<file path="src/rtl/lsu_pkg.sv">
// Shared types and funct3 decode for the load/store unit.
// Used by load_store_unit and lsu_lane_unit.
package lsu_pkg;

    typedef enum logic [1:0] {
        IDLE,
        READ,
        WRITE,
        RESP
    } lsu_state_t;

    localparam logic [2:0] F3_B  = 3'b000;
    localparam logic [2:0] F3_H  = 3'b001;
    localparam logic [2:0] F3_W  = 3'b010;
    localparam logic [2:0] F3_D  = 3'b011;
    localparam logic [2:0] F3_BU = 3'b100;
    localparam logic [2:0] F3_HU = 3'b101;
    localparam logic [2:0] F3_WU = 3'b110;

    function automatic logic [3:0] size_bytes(input logic [2:0] funct3);
        case (funct3[1:0])
            2'b00:   return 4'd1;
            2'b01:   return 4'd2;
            2'b10:   return 4'd4;
            default: return 4'd8;
        endcase
    endfunction

endpackage

</file>
<file path="src/rtl/lsu_lane_unit.sv">
// Byte-lane datapath: load extract/extend and sub-word store merge.
// Purely combinational.
module lsu_lane_unit
    import lsu_pkg::*;
(
    input  logic [63:0] rbuf,
    input  logic [63:0] wdata,
    input  logic [2:0]  funct3,
    input  logic [2:0]  offset,
    output logic [63:0] load_data,
    output logic [63:0] merge_data
);

    logic [5:0]  shamt;
    logic [63:0] lane;
    logic [63:0] mask;

    assign shamt = {offset, 3'b000};
    assign lane  = rbuf >> shamt;

    always_comb begin
        load_data = '0;
        case (funct3)
            F3_B:    load_data = {{56{lane[7]}}, lane[7:0]};
            F3_H:    load_data = {{48{lane[15]}}, lane[15:0]};
            F3_W:    load_data = {{32{lane[31]}}, lane[31:0]};
            F3_D:    load_data = lane;
            F3_BU:   load_data = {56'd0, lane[7:0]};
            F3_HU:   load_data = {48'd0, lane[15:0]};
            F3_WU:   load_data = {32'd0, lane[31:0]};
            default: load_data = '0;
        endcase
    end

    always_comb begin
        mask = '1;
        case (funct3[1:0])
            2'b00:   mask = 64'h0000_0000_0000_00FF;
            2'b01:   mask = 64'h0000_0000_0000_FFFF;
            2'b10:   mask = 64'h0000_0000_FFFF_FFFF;
            default: mask = '1;
        endcase
    end

    assign merge_data = (rbuf & ~(mask << shamt))
                      | ((wdata & mask) << shamt);

endmodule

</file>
<file path="src/rtl/load_store_unit.sv">
// Load/store FSM between execute and a 64-bit data memory.
// Define LSU_MISALIGN_CHECK_EN to fault misaligned accesses.
module load_store_unit
    import lsu_pkg::*;
#(
    parameter int MEM_WORDS = 1024
) (
    input  logic        clock,
    input  logic        reset,
    input  logic        req_valid,
    output logic        req_ready,
    input  logic        req_write,
    input  logic [2:0]  req_funct3,
    input  logic [63:0] req_addr,
    input  logic [63:0] req_wdata,
    output logic        resp_valid,
    output logic [63:0] resp_rdata,
    output logic        resp_err,
    output logic        MemRead,
    output logic        MemWrite,
    output logic [63:0] DataAdr,
    output logic [63:0] WriteAddr,
    output logic [63:0] WriteData,
    input  logic [63:0] MemOut
);

    lsu_state_t  state, state_n;
    logic        write_q;
    logic        err_q;
    logic [2:0]  funct3_q;
    logic [63:0] addr_q;
    logic [63:0] wdata_q;
    logic [63:0] rbuf;

    logic        bad_funct3;
    logic        out_of_range;
    logic        misaligned;
    logic        req_err;
    logic        req_sd;
    logic [2:0]  offset;
    logic [63:0] load_data;
    logic [63:0] merge_data;

    assign bad_funct3 = req_write ? req_funct3[2]
                                  : (req_funct3 == 3'b111);
    assign out_of_range = req_addr[63:3] >= 61'(MEM_WORDS);

`ifdef LSU_MISALIGN_CHECK_EN
    assign misaligned =
        |(req_addr[2:0] & 3'(size_bytes(req_funct3) - 4'd1));
`else
    assign misaligned = 1'b0;
`endif

    assign req_err = bad_funct3 | out_of_range | misaligned;
    assign req_sd  = req_write & (req_funct3 == F3_D);

    // Round the lane down to natural alignment; no-op when checked.
    assign offset = addr_q[2:0]
                  & ~3'(size_bytes(funct3_q) - 4'd1);

    lsu_lane_unit u_lane (
        .rbuf       (rbuf),
        .wdata      (wdata_q),
        .funct3     (funct3_q),
        .offset     (offset),
        .load_data  (load_data),
        .merge_data (merge_data)
    );

    always_ff @(posedge clock or posedge reset) begin
        if (reset) begin
            state    <= IDLE;
            write_q  <= 1'b0;
            err_q    <= 1'b0;
            funct3_q <= '0;
            addr_q   <= '0;
            wdata_q  <= '0;
            rbuf     <= '0;
        end else begin
            state <= state_n;
            if (state == IDLE && req_valid) begin
                write_q  <= req_write;
                err_q    <= req_err;
                funct3_q <= req_funct3;
                addr_q   <= req_addr;
                wdata_q  <= req_wdata;
            end
            if (state == READ) begin
                rbuf <= MemOut;
            end
        end
    end

    always_comb begin
        state_n    = state;
        req_ready  = 1'b0;
        resp_valid = 1'b0;
        resp_err   = 1'b0;
        resp_rdata = '0;
        MemRead    = 1'b0;
        MemWrite   = 1'b0;
        unique case (state)
            IDLE: begin
                req_ready = 1'b1;
                if (req_valid) begin
                    if (req_err)     state_n = RESP;
                    else if (req_sd) state_n = WRITE;
                    else             state_n = READ;
                end
            end
            READ: begin
                MemRead = 1'b1;
                state_n = write_q ? WRITE : RESP;
            end
            WRITE: begin
                MemWrite = 1'b1;
                state_n  = RESP;
            end
            RESP: begin
                resp_valid = 1'b1;
                resp_err   = err_q;
                if (!write_q && !err_q) resp_rdata = load_data;
                state_n = IDLE;
            end
            default: state_n = IDLE;
        endcase
    end

    assign DataAdr   = {addr_q[63:3], 3'b000};
    assign WriteAddr = {addr_q[63:3], 3'b000};
    assign WriteData = (funct3_q == F3_D) ? wdata_q : merge_data;

endmodule
</file>
<file path="config.mk">
export PLATFORM = ihp-sg13g2
export DESIGN_NAME = load_store_unit
export DESIGN_NICKNAME = d
export VERILOG_FILES = /design/src/rtl/lsu_pkg.sv /design/src/rtl/lsu_lane_unit.sv /design/src/rtl/load_store_unit.sv
export SDC_FILE = /design/constraint.sdc
export NUM_CORES = 1
export LEC_CHECK = 0
export BUFFER_PORTS_ARGS = -buffer_cell sg13g2_buf_2
export CORE_AREA = 18 18 305 308
export DETAILED_ROUTE_END_ITERATION = 6
export DIE_AREA = 0 0 323 326
export GPL_ROUTABILITY_DRIVEN = 0
export PLACE_DENSITY = 0.59
export SKIP_LAST_GASP = 1
export SYNTH_ARGS = -nofsm -noshare
export SYNTH_HDL_FRONTEND = slang
export SYNTH_SLANG_ARGS = --single-unit
</file>
<file path="constraint.sdc">
create_clock -name clock -period 4.05 [get_ports clock]
set_clock_uncertainty 0.05 [all_clocks]
set_input_delay 0.6075 -clock clock [delete_from_list [all_inputs] [get_ports clock]]
set_output_delay 0.6075 -clock clock [all_outputs]
set_load 0.05 [all_outputs]
</file>
Word-level counts from Yosys, hierarchy flattened. Cells that the tools add are included.

Bits in registers: 199. Output and inout bits: 261. Input port bits: 199. Word-level logic and storage cells: 58.

Bitwise logic cells: 8. Reductions and logical operators: 7. Shift-type cells: 3. Muxes and demuxes: 17. $add $sub $neg: 1. Eq/ne operators: 14. Order comparisons: 1.

Operators by type and width (number): $pmux W64 S7 (1); $mux W64 (3); $pmux W64 S3 (1); $and A64 B64 Y64 (2); $shl A64 B6 Y64 (2); $not A64 Y64 (1); $or A64 B64 Y64 (1); $shr A64 B6 Y64 (1); $ge A61 B11 Y1 const B (1); $eq A3 B3 Y1 const B (4); $eq A3 B2 Y1 const B (3); $pmux W3 S3 (1); $pmux W2 S4 (1); $mux W1 (7); $eq A2 B2 Y1 const B (3); $mux W2 (3); $eq A2 B1 Y1 const B (2); $logic_not A2 Y1 (2); $and A3 B3 Y3 (1); $eq A3 B1 Y1 const B (1); $logic_not A3 Y1 (1); $not A3 Y3 (1); $sub A3 B1 Y3 const B (1); $logic_and A1 B1 Y1 (2); 4 further kinds (5).

Depth between registers and ports, before layout. Gate-level depths: netlist of the first run.

Word-level depth: 10. Gate-level depth with buffers: 11. Depth with buffers taken out: 6.

Hierarchy. A second synthesis of the first run with hierarchy kept.

Cells, all modules: 1471. Area, all modules: 25447.7 um2.

By module, submodules not included: load_store_unit (times used 1, cells each 734, sequential area each 9748.8 um2, area an instance 17178.7 um2); lsu_lane_unit (times used 1, cells each 737, sequential area each 0.0 um2, area an instance 8269.0 um2).

Worst setup path after synthesis of the first run. No wires, ideal clock.

Kind: flip-flop to output port. From: reg addr_q[0]. To: out resp_rdata[47]. Path buffers: 2. Arrival time: 1.514 ns. Required time: 3.392 ns. Setup slack: 1.879 ns. Cell stages (with the launch flop): 9. Path through: dfrbpq_1 > nor2b_1 > buf_4 > mux2_1 > a221oi_1 > nor4_1 > nor4_2 > buf_8 > nand3b_1.

Word-level cells in the longest chain between the ends: 5.

Ends and longest elaborated chain: from (decl) (line load_store_unit.sv:31) `logic [63:0] addr_q;`; from (signal assigned) (line load_store_unit.sv:86) `addr_q <= req_addr;`; $and A3 B3 Y3 (line load_store_unit.sv:60) `& ~3'(size_bytes(funct3_q) - 4'd1);`; $shr A64 B6 Y64 (line lsu_lane_unit.sv:19) `assign lane = rbuf >> shamt;`; $pmux W64 S7 (line lsu_lane_unit.sv:23) `case (funct3)`; $mux W64 (line load_store_unit.sv:123) `if (!write_q && !err_q) resp_rdata = load_data;`; $mux W64 (line load_store_unit.sv:103) `unique case (state)`; to (decl) (line load_store_unit.sv:17) `output logic [63:0] resp_rdata,`.

No other way between the ends.

Worst setup path after layout of the first run.
From: reg funct3_q[1]. To: out resp_rdata[19].

Word-level cells in the longest chain between the ends: 9. Elaborated cells between the ends (all ways): 18. Classes of those cells: add/sub (1); eq/ne (8); shift (1); mux (4); bitwise (2); reduce/logical (2).

Ends and longest elaborated chain: from (decl) (line load_store_unit.sv:30) `logic [2:0] funct3_q;`; from (signal assigned) (line load_store_unit.sv:85) `funct3_q <= req_funct3;`; $eq A2 B2 Y1 (tied with other cells) (line lsu_pkg.sv:21) `case (funct3[1:0])`; $pmux W3 S3 (line lsu_pkg.sv:21); $sub A3 B1 Y3 (line load_store_unit.sv:60); $not A3 Y3 (line load_store_unit.sv:60); $and A3 B3 Y3 (line load_store_unit.sv:60); $shr A64 B6 Y64 (line lsu_lane_unit.sv:19); $pmux W64 S7 * (line lsu_lane_unit.sv:23); $mux W64 * (line load_store_unit.sv:123); $mux W64 * (line load_store_unit.sv:103).

Mark *: on every way between the ends. The rest lies on a longest branch, timed or not.

==> run metrics, run 1 <==
setup bufs post-CTS=0; Hold Slack=0.2525 ns; Post-CTS Hold Buffers=0; crit-path max FO=8; Peak VDD IR=7.472 mV; Reg2Reg Capture Point=rbuf[18]$_DFFE_PP0P_; # H-tree levels=5; CP bufs+invs=7; slew margin rel.=0.7653; via/cell ratio=roughly 6.8; final worst setup slack=0.7869 ns; setup TNS=0 ns; Post-Syn Area=20360 sq um; hold path start=funct3_q[2]$_DFFE_PP0P_; WS Path Type=reg2out; Top delay family on crit path=buffers and inverters; Detailed Routing Iterations Pass 1=5; Final min period=3.263 ns; Achievable Freq=just over 300 MHz; failing checks=fanout limit; average wire per standard cell=~50 um; root buffer cell=buf_16; Max Cap Viol=0; Worst R2R Setup Slack=2.16 ns; Area growth, synth to finish=27.11%; CORE AREA=82320 sq um; Crit-path slowest cell=dfrbpq_1; worst r2r path cells=6; CP Capture Type=output pin; diode count=0; Worst Max-Slew Pin Slew=0.5885 ns; Post-Synthesis Cells=1110; GR Metal2 Demand/Resource=0.1939; DR iter-0 viols=around 910; CP required=approximately 3.4 ns; vias in the first global route=10870; Global Route Metal4 Usage=0.003708; fin crit share=0.8057; CTS Buffer Depth=3; most instantiated cells after synthesis=mux2_1, buf_1, dfrbpq_1, nand2_1, o21ai_1; DRC=0; sequential share of the synthesized area=0.4788; Cells on Worst Hold Path=2; Crit path top cell by count=buf_1; crit start category=register; largest net degree at the start of global routing=17; max-fanout violation count=1; initial antenna violation count=0; GRT Metal3 Usage=0.1627; Worst-path clk slew=0.02 ns; Crit path arrival time=2.61 ns; Synth top area share=0.4788; CTS Buf Count=49; busiest layer in global routing=Metal2; clock sink count=~200; pwr/cell area=527.8 nW/um^2; share of layout cells above drive strength 1=0.3347; tapcell count=0; chip height=about 330 um; count leader, synth=mux2_1; gr ovfl total=0; HP Class=reg2reg; CTS resizes=0; quantity of I/O buffers inserted on ports=about 450; first-pass GRT wire length=about 100 mm; Synth cell types=32; Pleak=3723 nW; Critical Path Max Stage Delay=0.23 ns; Clock Latency Late Sink=~0.31 ns; RSZ-0062 raised after global routing=false; nets=1712; DP Worst Slack=1.134 ns; CTS tree=done; worst r2r src=state[0]$_DFFE_PP0P_; main flop type after synthesis=dfrbpq_1; status=finished, violations left; # rows=76; Syn Area/Cell=18.34 sq um; routed vias=10271; Post-DRT Antenna Nets=0; Slew Limit Fails=0; Synth area leaders=dfrbpq_1, mux2_1, buf_1; Ys Warns=1; die area=approximately 110000 sq um; area leader, netlist=dfrbpq_1; io pins=460; die width=323 um; Starting Density=0.2473; final setup vio count=0; #FFs+latches synth=199; dpl hpwl=63.21 mm; crit path cell chain=buf_1 -> buf_1 -> nand2_1 -> a221oi_1 -> or2_1 -> nor4_1 -> nor4_2 -> buf_1 -> buf_1 -> buf_1 -> buf_1 -> o21ai_1 -> buf_2; Hold Path Sink=funct3_q[2]$_DFFE_PP0P_; final wirelength=74.19 mm; final hold vios=0; total track usage=0.08949
==> worst max-delay path by stage <==
stage | start | endpoint | slack (ns) | cells past startpoint
floorplan | reset | addr_q[0]$_DFFE_PP0P_ | 1.47 | 1
global placement | funct3_q[2]$_DFFE_PP0P_ | resp_rdata[19] | 1.23 | 11
detailed placement | funct3_q[1]$_DFFE_PP0P_ | resp_rdata[16] | 1.13 | 13
CTS | funct3_q[1]$_DFFE_PP0P_ | resp_rdata[16] | 0.79 | 13
global route | state[1]$_DFFE_PP0P_ | resp_rdata[19] | 0.60 | 11
finish | funct3_q[1]$_DFFE_PP0P_ | resp_rdata[19] | 0.79 | 13
==> per-layer routing <==
metal | wire length [um] | up-vias
Metal2 | 33490 | 5033
Metal3 | 37430 | 419
Metal1 | - | 4814
Metal5 | 34 | -
Metal4 | 3238 | 5
==> sequential cells by signal (all words and copies together) (netlist names) <==
name and count:
rbuf 64, state 2, wdata_q 64, err_q 1, funct3_q 3, write_q 1
addr_q 64
==> per-stage QoR <==
stage	total power [mW]	std cells	instance area [sq um]	utilization
finish	13.66	1518	25880	0.3144
global route	14.15	1518	25880	0.3144
CTS	13.62	1518	25880	0.3144
global placement	11.06	1462	23620	0.2869
detailed placement	11.09	1462	23620	0.2869
floorplan	9.112	1115	20400	-
==> final cells by class <==
type / instances / area, sq um
repair buffers: 574 / 4988
inverters: 12 / 68.95
clock buffers: 49 / 2223
flip-flops and latches: 199 / 9749
fillers: 5358 / 56440
multi-input cells: 671 / 8771
clock inverters: 7 / 38.10
tie cells: 6 / 43.55
==> report_power, final <==
group / switching, mW / internal (mW)
logic: 4.18 / 2.16
clock network: 0.750 / 1.76
registers: 0.782 / 4.03
total: 5.71 / 7.95
==> cell families (layout without fill, tap and decap cells) <==
kind of cell,after synthesis,after routing,synth area share
AOI/OAI and AO/OA,216,216,0.1033
buffers and inverters,239,642,0.09010
DFF,199,199,0.4788
muxes,243,243,0.2371
other,1,6,0.0003565
and+or+nand+nor,212,212,0.09028
==> placed cells by master (no fill, tap or decap), types with 5 or more instances in the layout <==
master and instances:
o21ai_1 85, nor2_1 24, nor3_1 6, a22oi_1 59, a21oi_1 64, nand3_1 13, nand2_1 92, nand2b_1 15
dfrbpq_1 199, buf_1 121, a221oi_1 5, or2_1 6, and4_1 7, tielo 6, nor2b_1 7, buf_16 49
and2_1 13, buf_2 453, mux4_1 21, nor4_1 17, mux2_1 222, inv_1 17
==> worst reg2reg max path: cells and delay by family (launching register included) <==
family	cells	stage delay [ns]
and+or+nand+nor	1	0.37
muxes	1	0.20
buffers and inverters	4	0.92
DFF	1	0.21
(Power assumes the default switching activity.)
==> run 2, diff against run 1 <==
- ABC_AREA: default -> 1
- CORE_AREA: 18 18 305 308 -> 18 18 314 317
- DIE_AREA: 0 0 323 326 -> 0 0 332 335
- PLACE_DENSITY: 0.59 -> 0.58
- clock period: 4.05 -> 3 ns (I/O delays scaled with it)
==> run 2 against run 1 <==
Effect of this change: largest power group unchanged; critical endpoint is now resp_rdata[13]; synthesized area grew 6.5%; the run still ends with fanout limit unresolved; critical path depth shrank 1; setup slack lost 0.60 ns; die area grew 5.6%; final area grew 6.6%; via count grew 19%; non-clock buffer count grew 67; cell count grew 30%.
==> run metrics, run 2 <==
status=finished, violations left; failing checks=fanout limit; worst r2r src=state[0]$_DFFE_PP0P_; fin crit share=0.9373; Crit path arrival time=2.31 ns (-0.30 ns); Slew Limit Fails=0 (unchanged); Hold Path Sink=addr_q[22]$_DFFE_PP0P_; Ys Warns=1 (unchanged); final wirelength=80.34 mm (+8.3%); Peak VDD IR=11.08 mV (+48%); Pleak=3902 nW (+4.8%); via/cell ratio=6.203 (-8.3%); gr ovfl total=0 (unchanged); worst r2r path cells=7 (+1); RSZ-0062 raised after global routing=false; Worst R2R Setup Slack=1.31 ns (-0.85 ns); Cells on Worst Hold Path=2 (unchanged); Syn Area/Cell=14.48 sq um (-21%); final setup vio count=0 (unchanged); most instantiated cells after synthesis=nand2_1, buf_1, dfrbpq_1, o21ai_1, mux2_1; WS Path Type=reg2out; Regs by FF count=addr_q x64, rbuf x64, wdata_q x64; # rows=78 (+2.6%); die area=111200 sq um (+5.6%); DRC=0 (unchanged); Fillers=5805 (+8.3%); Reg2Reg Capture Point=rbuf[49]$_DFFE_PP0P_; Synth cell types=28 (-13%); hold path start=addr_q[22]$_DFFE_PP0P_; CORE AREA=87180 sq um (+5.9%); vias in the first global route=12944 (+19%); sequential share of the synthesized area=0.4498 (-0.02905); share of layout cells above drive strength 1=0.2673 (-0.06737); Metal2 wire length=37.40 mm (+12%); io pins=460 (unchanged); setup TNS=0 ns (unchanged); CP bufs+invs=7 (unchanged); Achievable Freq=355.6 MHz; Crit-path slowest cell=dfrbpq_1; WL Metal4=2.882 mm (-11%); highest routed layer=Metal5; area after detailed placement=25330 sq um (+7.2%); dpl hpwl=69.75 mm (+10%); root buffer cell=buf_16; area leader, netlist=dfrbpq_1; die width=332 um (+2.8%); total track usage=0.09224 (+0.002746); Post-DRT Antenna Nets=0 (unchanged); Synth top area share=0.4498 (-0.02905); Post-Synthesis Cells=1497 (+35%); average wire per standard cell=40.82 um (-16%); Worst-path clk slew=0.02 ns (about the same); CP Capture Type=output pin; first-pass GRT wire length=110.6 mm (+10%); Max Cap Viol=0 (unchanged); Synth area leaders=dfrbpq_1, mux2_1, nand2_1; CTS tree=done; Detail Route Metal3 WL=39.90 mm (+6.6%); Post-Syn Area=21670 sq um (+6.5%); routed vias=12208 (+19%); Detailed Routing Iterations Pass 1=5 (unchanged); Crit path top cell by count=buf_1; nets=2162 (+26%); chip height=335 um (+2.8%); crit-path max FO=8 (unchanged); Final min period=between 2 and 3 ns; final hold vios=0 (unchanged); clock sink count=199 (unchanged); main flop type after synthesis=dfrbpq_1; commonest cells after routing, fill and taps aside=buf_2, nand2_1, dfrbpq_1; CTS Buf Count=49 (unchanged); Critical Path Max Stage Delay=0.29 ns (+0.06 ns); CP required=2.50 ns (-0.89 ns); crit path cell chain=inv_4 -> nand2_1 -> buf_1 -> buf_1 -> buf_1 -> buf_1 -> buf_1 -> a22oi_1 -> o21ai_1 -> nand2_1 -> a21oi_1 -> buf_2; largest net degree at the start of global routing=17 (unchanged); quantity of I/O buffers inserted on ports=453 (unchanged); Starting Density=0.2486 (+0.001293); tapcell count=0 (unchanged); Top delay family on crit path=buffers and inverters; count leader, synth=nand2_1; pwr/cell area=690.3 nW/um^2 (+31%); # H-tree levels=5 (unchanged); post-route cell area=27600 sq um (+6.6%); CTS Buffer Depth=3 (unchanged); #FFs+latches synth=199 (unchanged); Area growth, synth to finish=27.31%; initial antenna violation count=0 (unchanged); HP Class=reg2reg; max-fanout violation count=1 (unchanged); crit start category=register; Clock Latency Late Sink=0.30 ns (about the same); DR iter-0 viols=913 (+0.88%); diode count=0 (unchanged); commonest non-fill, non-tap cell in the layout=buf_2; Worst Max-Slew Pin Slew=0.4571 ns (-0.1315 ns); slew margin rel.=0.8177 (+0.05243)
-- run 2: layout make-up --
class                           instances  area [sq um]  share of cell area
Clock buffer                           49          2223             0.08054
Clock inverter                          7         38.10            0.001381
Inverter                               87         484.4             0.01756
Multi-Input combinational cell        979          9578              0.3471
Sequential cell                       199          9749              0.3533
Tie cell                                6         43.55            0.001578
Timing Repair Buffer                  641          5479              0.1986
-- run 2: worst min-delay path, stage by stage (launching register included) --
cell and delay [ns]:
dfrbpq_1 0.18, nand2_1 0.05, o21ai_1 0.04
-- run 2: per-layer routing --
layer | vias to the layer above | global-route usage
Metal5 | - | 0.0004868
Metal3 | 415 | 0.1638
Metal1 | 5975 | -
Metal4 | 12 | 0.001533
Metal2 | 5806 | 0.2071
-- run 2: timing repair --
item / 4_1_cts / 5_1_grt
setup buffers: 0 / 0
endpoints found under the setup margin: 0 / 4
hold buffers: 0 / 0
resized for setup: 0 / 3
-- run 2: worst max path at each step --
stage	from	to	depth (start not counted)
floorplan	reset	addr_q[0]$_DFFE_PP0P_	1
global placement	funct3_q[1]$_DFFE_PP0P_	resp_rdata[57]	13
detailed placement	funct3_q[1]$_DFFE_PP0P_	resp_rdata[58]	13
CTS	funct3_q[1]$_DFFE_PP0P_	resp_rdata[58]	13
global route	funct3_q[1]$_DFFE_PP0P_	resp_rdata[0]	12
finish	funct3_q[1]$_DFFE_PP0P_	resp_rdata[13]	12
-- run 2: cells by family after synthesis --
group | after synthesis | synth area share
AND/OR/NAND/NOR | 583 | 0.2169
buffers and inverters | 318 | 0.1082
AO/OA/AOI/OAI | 268 | 0.1176
flip-flops | 199 | 0.4498
multiplexers | 128 | 0.1072
other | 1 | 0.0003349
-- run 2: where the power goes --
group | switching, mW | internal (mW) | total, mW
registers | 0.818 | 5.38 | 6.20
logic | 6.71 | 2.77 | 9.48
clock network | 0.995 | 2.37 | 3.37
total | 8.53 | 10.5 | 19.0
-- run 2: per-stage QoR --
stage | power, mW | utilization | cells | hold WS, ns | setup slack [ns]
finish | 19.05 | 0.3165 | 1968 | 0.2548 | 0.1881
global route | 19.91 | 0.3165 | 1968 | 0.2166 | 0.007650
CTS | 18.98 | 0.3164 | 1968 | 0.2110 | 0.1730
detailed placement | 15.59 | 0.2905 | 1912 | 0.2502 | 0.5249
global placement | 15.54 | 0.2905 | 1912 | 0.2460 | 0.6051
floorplan | 12.46 | - | 1502 | 0.2239 | 0.5790
